File: config.mk
export PLATFORM = ihp-sg13g2
export DESIGN_NAME = axi_status_register
export DESIGN_NICKNAME = d
export VERILOG_FILES = /design/src/rtl/axi_status_register.sv
export SDC_FILE = /design/constraint.sdc
export NUM_CORES = 1
export LEC_CHECK = 0
export CORE_AREA = 18 18 355 358
export CTS_CLUSTER_DIAMETER = 30
export DETAILED_ROUTE_END_ITERATION = 8
export DIE_AREA = 0 0 373 376
export DONT_BUFFER_PORTS = 1
export GPL_TIMING_DRIVEN = 0
export MAX_ROUTING_LAYER = Metal4
export PLACE_DENSITY_LB_ADDON = 0.08
export SKIP_CTS_REPAIR_TIMING = 1
export SYNTH_ARGS = -nofsm -noshare
export SYNTH_HDL_FRONTEND = slang
export SYNTH_SLANG_ARGS = --single-unit
File: constraint.sdc
create_clock -name aclk -period 3.4 [get_ports aclk]
set_input_delay 0.68 -clock aclk [delete_from_list [all_inputs] [get_ports aclk]]
set_output_delay 0.68 -clock aclk [all_outputs]
set_load 0.05 [all_outputs]
File: src/rtl/axi_status_register.sv
// -----------------------------------------------------------------------------
// axi_status_register
//
// AXI4-Lite read-only slave that exposes a wide, flat status vector as
// consecutive 32-bit words. Fabric logic drives sts_data; software reads any
// word through the AXI read channel. Only one read is outstanding at a time,
// so back-to-back throughput is one read every two cycles.
//
// Optional feature macro: AXI_STS_ADDR_CHECK_EN
//   undefined (default): upper address bits are ignored and addresses wrap
//                        modulo WORDS*4; rresp is always OKAY.
//   defined            : an accepted address >= WORDS*4 (full address width)
//                        returns rresp=SLVERR with rdata=0.
// -----------------------------------------------------------------------------
module axi_status_register #(
    parameter int STS_DATA_WIDTH = 1024,
    parameter int AXI_DATA_WIDTH = 32,
    parameter int AXI_ADDR_WIDTH = 32
) (
    input  logic                      aclk,
    input  logic                      areset,
    input  logic [STS_DATA_WIDTH-1:0] sts_data,
    input  logic [AXI_ADDR_WIDTH-1:0] s_axi_araddr,
    input  logic                      s_axi_arvalid,
    output logic                      s_axi_arready,
    output logic [AXI_DATA_WIDTH-1:0] s_axi_rdata,
    output logic [1:0]                s_axi_rresp,
    output logic                      s_axi_rvalid,
    input  logic                      s_axi_rready
);

    // Derived geometry of the status window.
    localparam int WORDS      = STS_DATA_WIDTH / AXI_DATA_WIDTH;
    localparam int ADDR_BITS  = $clog2(WORDS);
    localparam int WORD_SHIFT = $clog2(AXI_DATA_WIDTH);
    localparam int BASE_W     = ADDR_BITS + WORD_SHIFT;

    localparam logic [1:0] RESP_OKAY   = 2'b00;
    localparam logic [1:0] RESP_SLVERR = 2'b10;

    // Read-data holding register and handshake state.
    logic                      rvalid_r;
    logic [AXI_DATA_WIDTH-1:0] rdata_r;
    logic [1:0]                rresp_r;

    // Address decode and next-response values.
    logic                      arready_s;
    logic                      accept_s;
    logic                      complete_s;
    logic [ADDR_BITS-1:0]      word_idx_s;
    logic [BASE_W-1:0]         word_base_s;
    logic [AXI_DATA_WIDTH-1:0] sel_word_s;
    logic [AXI_DATA_WIDTH-1:0] rdata_nxt_s;
    logic [1:0]                rresp_nxt_s;
    logic                      unused_addr_s;

    // The byte lane bits and the bits above the word index never select data;
    // they are folded here so they are visibly consumed.
    assign unused_addr_s = ^{s_axi_araddr[AXI_ADDR_WIDTH-1:ADDR_BITS+2],
                             s_axi_araddr[1:0]};

    // Ready only when no response is pending, and never while in reset.
    assign arready_s  = ~rvalid_r & ~areset;
    assign accept_s   = s_axi_arvalid & arready_s;
    assign complete_s = rvalid_r & s_axi_rready;

    // Word index from the byte address; sub-word bits are dropped so an
    // unaligned address reads its containing word.
    assign word_idx_s  = s_axi_araddr[ADDR_BITS+1:2];
    assign word_base_s = {word_idx_s, {WORD_SHIFT{1'b0}}};

`ifdef AXI_STS_ADDR_CHECK_EN
    localparam logic [AXI_ADDR_WIDTH-1:0] ADDR_LIMIT =
        AXI_ADDR_WIDTH'(WORDS * (AXI_DATA_WIDTH / 8));

    logic addr_err_s;

    // Any address beyond the status window is flagged, not wrapped.
    assign addr_err_s = (s_axi_araddr >= ADDR_LIMIT);
`endif

    // Select the addressed 32-bit word out of the flat status vector.
    always_comb begin
        sel_word_s = sts_data[word_base_s +: AXI_DATA_WIDTH];
    end

    // Build the response that will be captured on an accepting edge.
    always_comb begin
        rdata_nxt_s = sel_word_s;
        rresp_nxt_s = RESP_OKAY;
`ifdef AXI_STS_ADDR_CHECK_EN
        if (addr_err_s) begin
            rdata_nxt_s = {AXI_DATA_WIDTH{1'b0}};
            rresp_nxt_s = RESP_SLVERR;
        end else begin
            rdata_nxt_s = sel_word_s;
            rresp_nxt_s = RESP_OKAY;
        end
`endif
    end

    // Read response channel: capture on accept, hold under backpressure,
    // release rvalid on the handshake; rdata keeps its last value afterwards.
    always_ff @(posedge aclk or posedge areset) begin
        if (areset) begin
            rvalid_r <= 1'b0;
            rdata_r  <= {AXI_DATA_WIDTH{1'b0}};
            rresp_r  <= RESP_OKAY;
        end else if (accept_s) begin
            rvalid_r <= 1'b1;
            rdata_r  <= rdata_nxt_s;
            rresp_r  <= rresp_nxt_s;
        end else if (complete_s) begin
            rvalid_r <= 1'b0;
        end else begin
            rvalid_r <= rvalid_r;
        end
    end

    assign s_axi_arready = arready_s;
    assign s_axi_rvalid  = rvalid_r;
    assign s_axi_rdata   = rdata_r;
    assign s_axi_rresp   = rresp_r;

endmodule

==> impl_metrics.py <==
metrics = {
    "sta": {
        "fin_crit_sh": 0.916,
        "min_period_ns": 3.11,
        "setup-tns-final_ns": 0,
        "final-hold-violation-count": 0,
        "setup_violations": 0,
        "finalMaxSlewViolations": 0,
        "timing.max_slew.rel_slack": 0.707,
        "worstMarginPinSlew_ns": 0.736,
        "rsz0062_at_grt": "false",
        "skew_ns": 0.00103,
        "fin_ws_ns": 0.286,
        "max_clock_freq_mhz": 321,
        "fanout_violations": 0,
    },
    "yosys": {
        "yosysSeqAreaShare": 0.0925,
        "postSynthAreaPerCell_um2": 22.3,
        "syn_area_um2": 17500,
        "yosysTopAreaCell": "mux4_1",
        "synth_cell_types": 25,
        "ys_top_cells_by_area": "mux4_1 56%, dfrbpq_1 9.3%, buf_8 5.7%, mux2_1 5.5%, o21ai_1 3.0%",
        "yosysWarnings": 1,
        "ys_ff_latch": 33,
        "netlist.area_leader.share": 0.563,
        "syn_inst": 782,
    },
    "critical_path": {
        "crit_chain": "buf_8 -> buf_1 -> buf_8 -> buf_2 -> buf_8 -> buf_1 -> buf_2 -> buf_1 -> nand2b_1 -> o21ai_1 -> a22oi_1 -> a21o_1",
        "cpLargestDelayFamily": "buffers and inverters",
        "r2r_cells": 7,
        "path_buf_inv": 8,
        "critical_path_arrival_ns": 3.17,
        "crit_type": "in -> reg",
        "slowest_delay_ns": 0.38,
        "critPathSlowestCell": "buf_1",
        "r2r_slack_ns": 1.47,
        "r2r_end": "s_axi_rdata[3]$_DFFE_PP0P_",
        "cp.required_ns": 3.45,
        "crit_path_start_kind": "input port",
        "path_max_fanout": 8,
        "r2r-start": "s_axi_rvalid$_DFFE_PP0P_",
        "cp-end-kind": "flip-flop",
    },
    "job": {
        "cap_violations": 0,
    },
    "finish": {
        "final_area_um2": 18700,
        "layout_common_cells": "258 x mux4_1, 97 x buf_1, 58 x o21ai_1",
        "nNetsFinal": 1952,
        "fin_util": 0.165,
        "final_common_cell": "mux4_1",
        "drive_gt1_frac": 0.138,
        "syn_to_final_growth_pct": 6.83,
    },
    "power": {
        "power_density_nw_per_um2": 137,
        "p_leak_nw": 6010,
        "peakVddDrop_v": 0.00222,
    },
    "global_route": {
        "grt_pass1_wl_mm": 151,
        "grt_pass1_vias": 9968,
        "antenna_found_initial": 3,
        "grt_usage": 0.152,
        "grt_start_max_net_pins": 9,
        "gr-total-overflow": 0,
    },
    "worst_hold_path": {
        "min_path_cells": 2,
        "min_to": "s_axi_rvalid$_DFFE_PP0P_",
        "min-delay-start": "s_axi_rvalid$_DFFE_PP0P_",
        "worstHoldPathType": "reg -> reg",
    },
    "route": {
        "firstDrtPassIters": 4,
        "drtIter0Drc": 636,
        "postRouteAntennaNets": 0,
        "drc": 0,
        "wl_per_cell_um": 139,
        "routed_via_density": 9.60,
        "routed_wl_mm": 125,
        "dr_total_vias": 8640,
    },
    "place": {
        "post-place-ws_ns": -0.436,
        "port_buffers": 0,
        "placed_area_um2": 18200,
        "dp_hpwl_mm": 115,
        "gp_congestion": 0.937,
    },
    "clock_tree": {
        "cts_tree": "done",
        "clock-sinks": 33,
        "clk_latency_ns": 0.17,
        "ctsRootBufferMaster": "buf_16",
        "clockBufferDepth": 2,
        "clk_pin_slew_ns": 0.02,
        "htreeDepth": 3,
        "cts_buffers": 9,
    },
    "die": {
        "tap_cells": 0,
        "dieArea_um2": 140000,
        "io-pin-count": 1096,
        "start_util": 0.154,
        "core_um2": 113000,
        "die_y_um": 376,
        "rows": 89,
        "die_w_um": 373,
    },
    "run_status": {
        "status": "complete, no violations",
    },
}
power by group:
part           switching (W)  total (W)  internal [W]
Clock               0.000190   0.000586      0.000391
Sequential          0.000227   0.000869      0.000643
Combinational       0.000493    0.00110      0.000603
layout make-up:
cell class / instances / area (µm²)
antenna: 3 / 16.3
buffer: 108 / 1920
clock buffer: 9 / 408
clock inverter: 7 / 38.1
fill: 8154 / 94500
inverter: 4 / 23.6
multi-input combinational: 636 / 13900
sequential: 33 / 1620
tie: 2 / 14.5
timing repair buffer: 98 / 724
synth_stat cells (all sizes together):
cell and number:
a22oi 29, o21ai 58, nand2b 53, dfrbpq 33, nor2 35, inv 4
nand2 5, mux2 53, and2 28, mux4 258, tielo 1, buf 108
nor3 36, a21o 26, nand4 1, nand3 4, nor4 22, nor2b 28
worst register-to-register path, delay by kind of cell, from the launching register on:
kind            cells  stage delay, ns
simple gates        3            0.83
buf+inv             3            0.46
compound gates      1            0.21
flops               1            0.31
flip-flops by register name (all words and copies together) (netlist names):
register,cells
s_axi_rdata,32
s_axi_rvalid,1
per-layer routing:
metal   up-vias  global-route usage  wire length [µm]
Metal3      224               0.199             62100
Metal1     3833                   -                 -
Metal5        -                   -                 0
Metal4        0             0.00281              2220
Metal2     4583               0.244             60400
worst max-delay path by stage:
stage	start	end	slack, ns	cells after the start
4_1_cts	s_axi_araddr[3]	s_axi_rdata[13]$_DFFE_PP0P_	-0.24	11
5_1_grt	s_axi_araddr[2]	s_axi_rdata[9]$_DFFE_PP0P_	0.09	11
3_5_place_dp	s_axi_araddr[3]	s_axi_rdata[13]$_DFFE_PP0P_	-0.44	11
6_report	s_axi_araddr[3]	s_axi_rdata[13]$_DFFE_PP0P_	0.29	12
3_3_place_gp	areset	s_axi_rdata[27]$_DFFE_PP0P_	1.10	6
2_1_floorplan	s_axi_araddr[4]	s_axi_rdata[16]$_DFFE_PP0P_	1.78	7
per-stage QoR:
stage / total power (W) / cells / hold WS (ns)
6_report: 0.00255 / 900 / 0.479
3_5_place_dp: 0.00201 / 881 / 0.477
4_1_cts: 0.00261 / 897 / 0.486
3_3_place_gp: 0.00195 / 783 / 0.477
5_1_grt: 0.00270 / 900 / 0.498
2_1_floorplan: 0.00160 / 783 / 0.439
cells by family (layout without fill, tap and decap cells):
kind of cell / after synthesis / count (layout) / share of synthesized area
mux: 311 / 311 / 0.618
simple gates: 212 / 212 / 0.111
compound gates: 113 / 113 / 0.0670
buf+inv: 112 / 226 / 0.111
flops: 33 / 33 / 0.0925
other cells: 1 / 5 / 0.000415
Note: power is estimated with default switching activity, not from simulation.
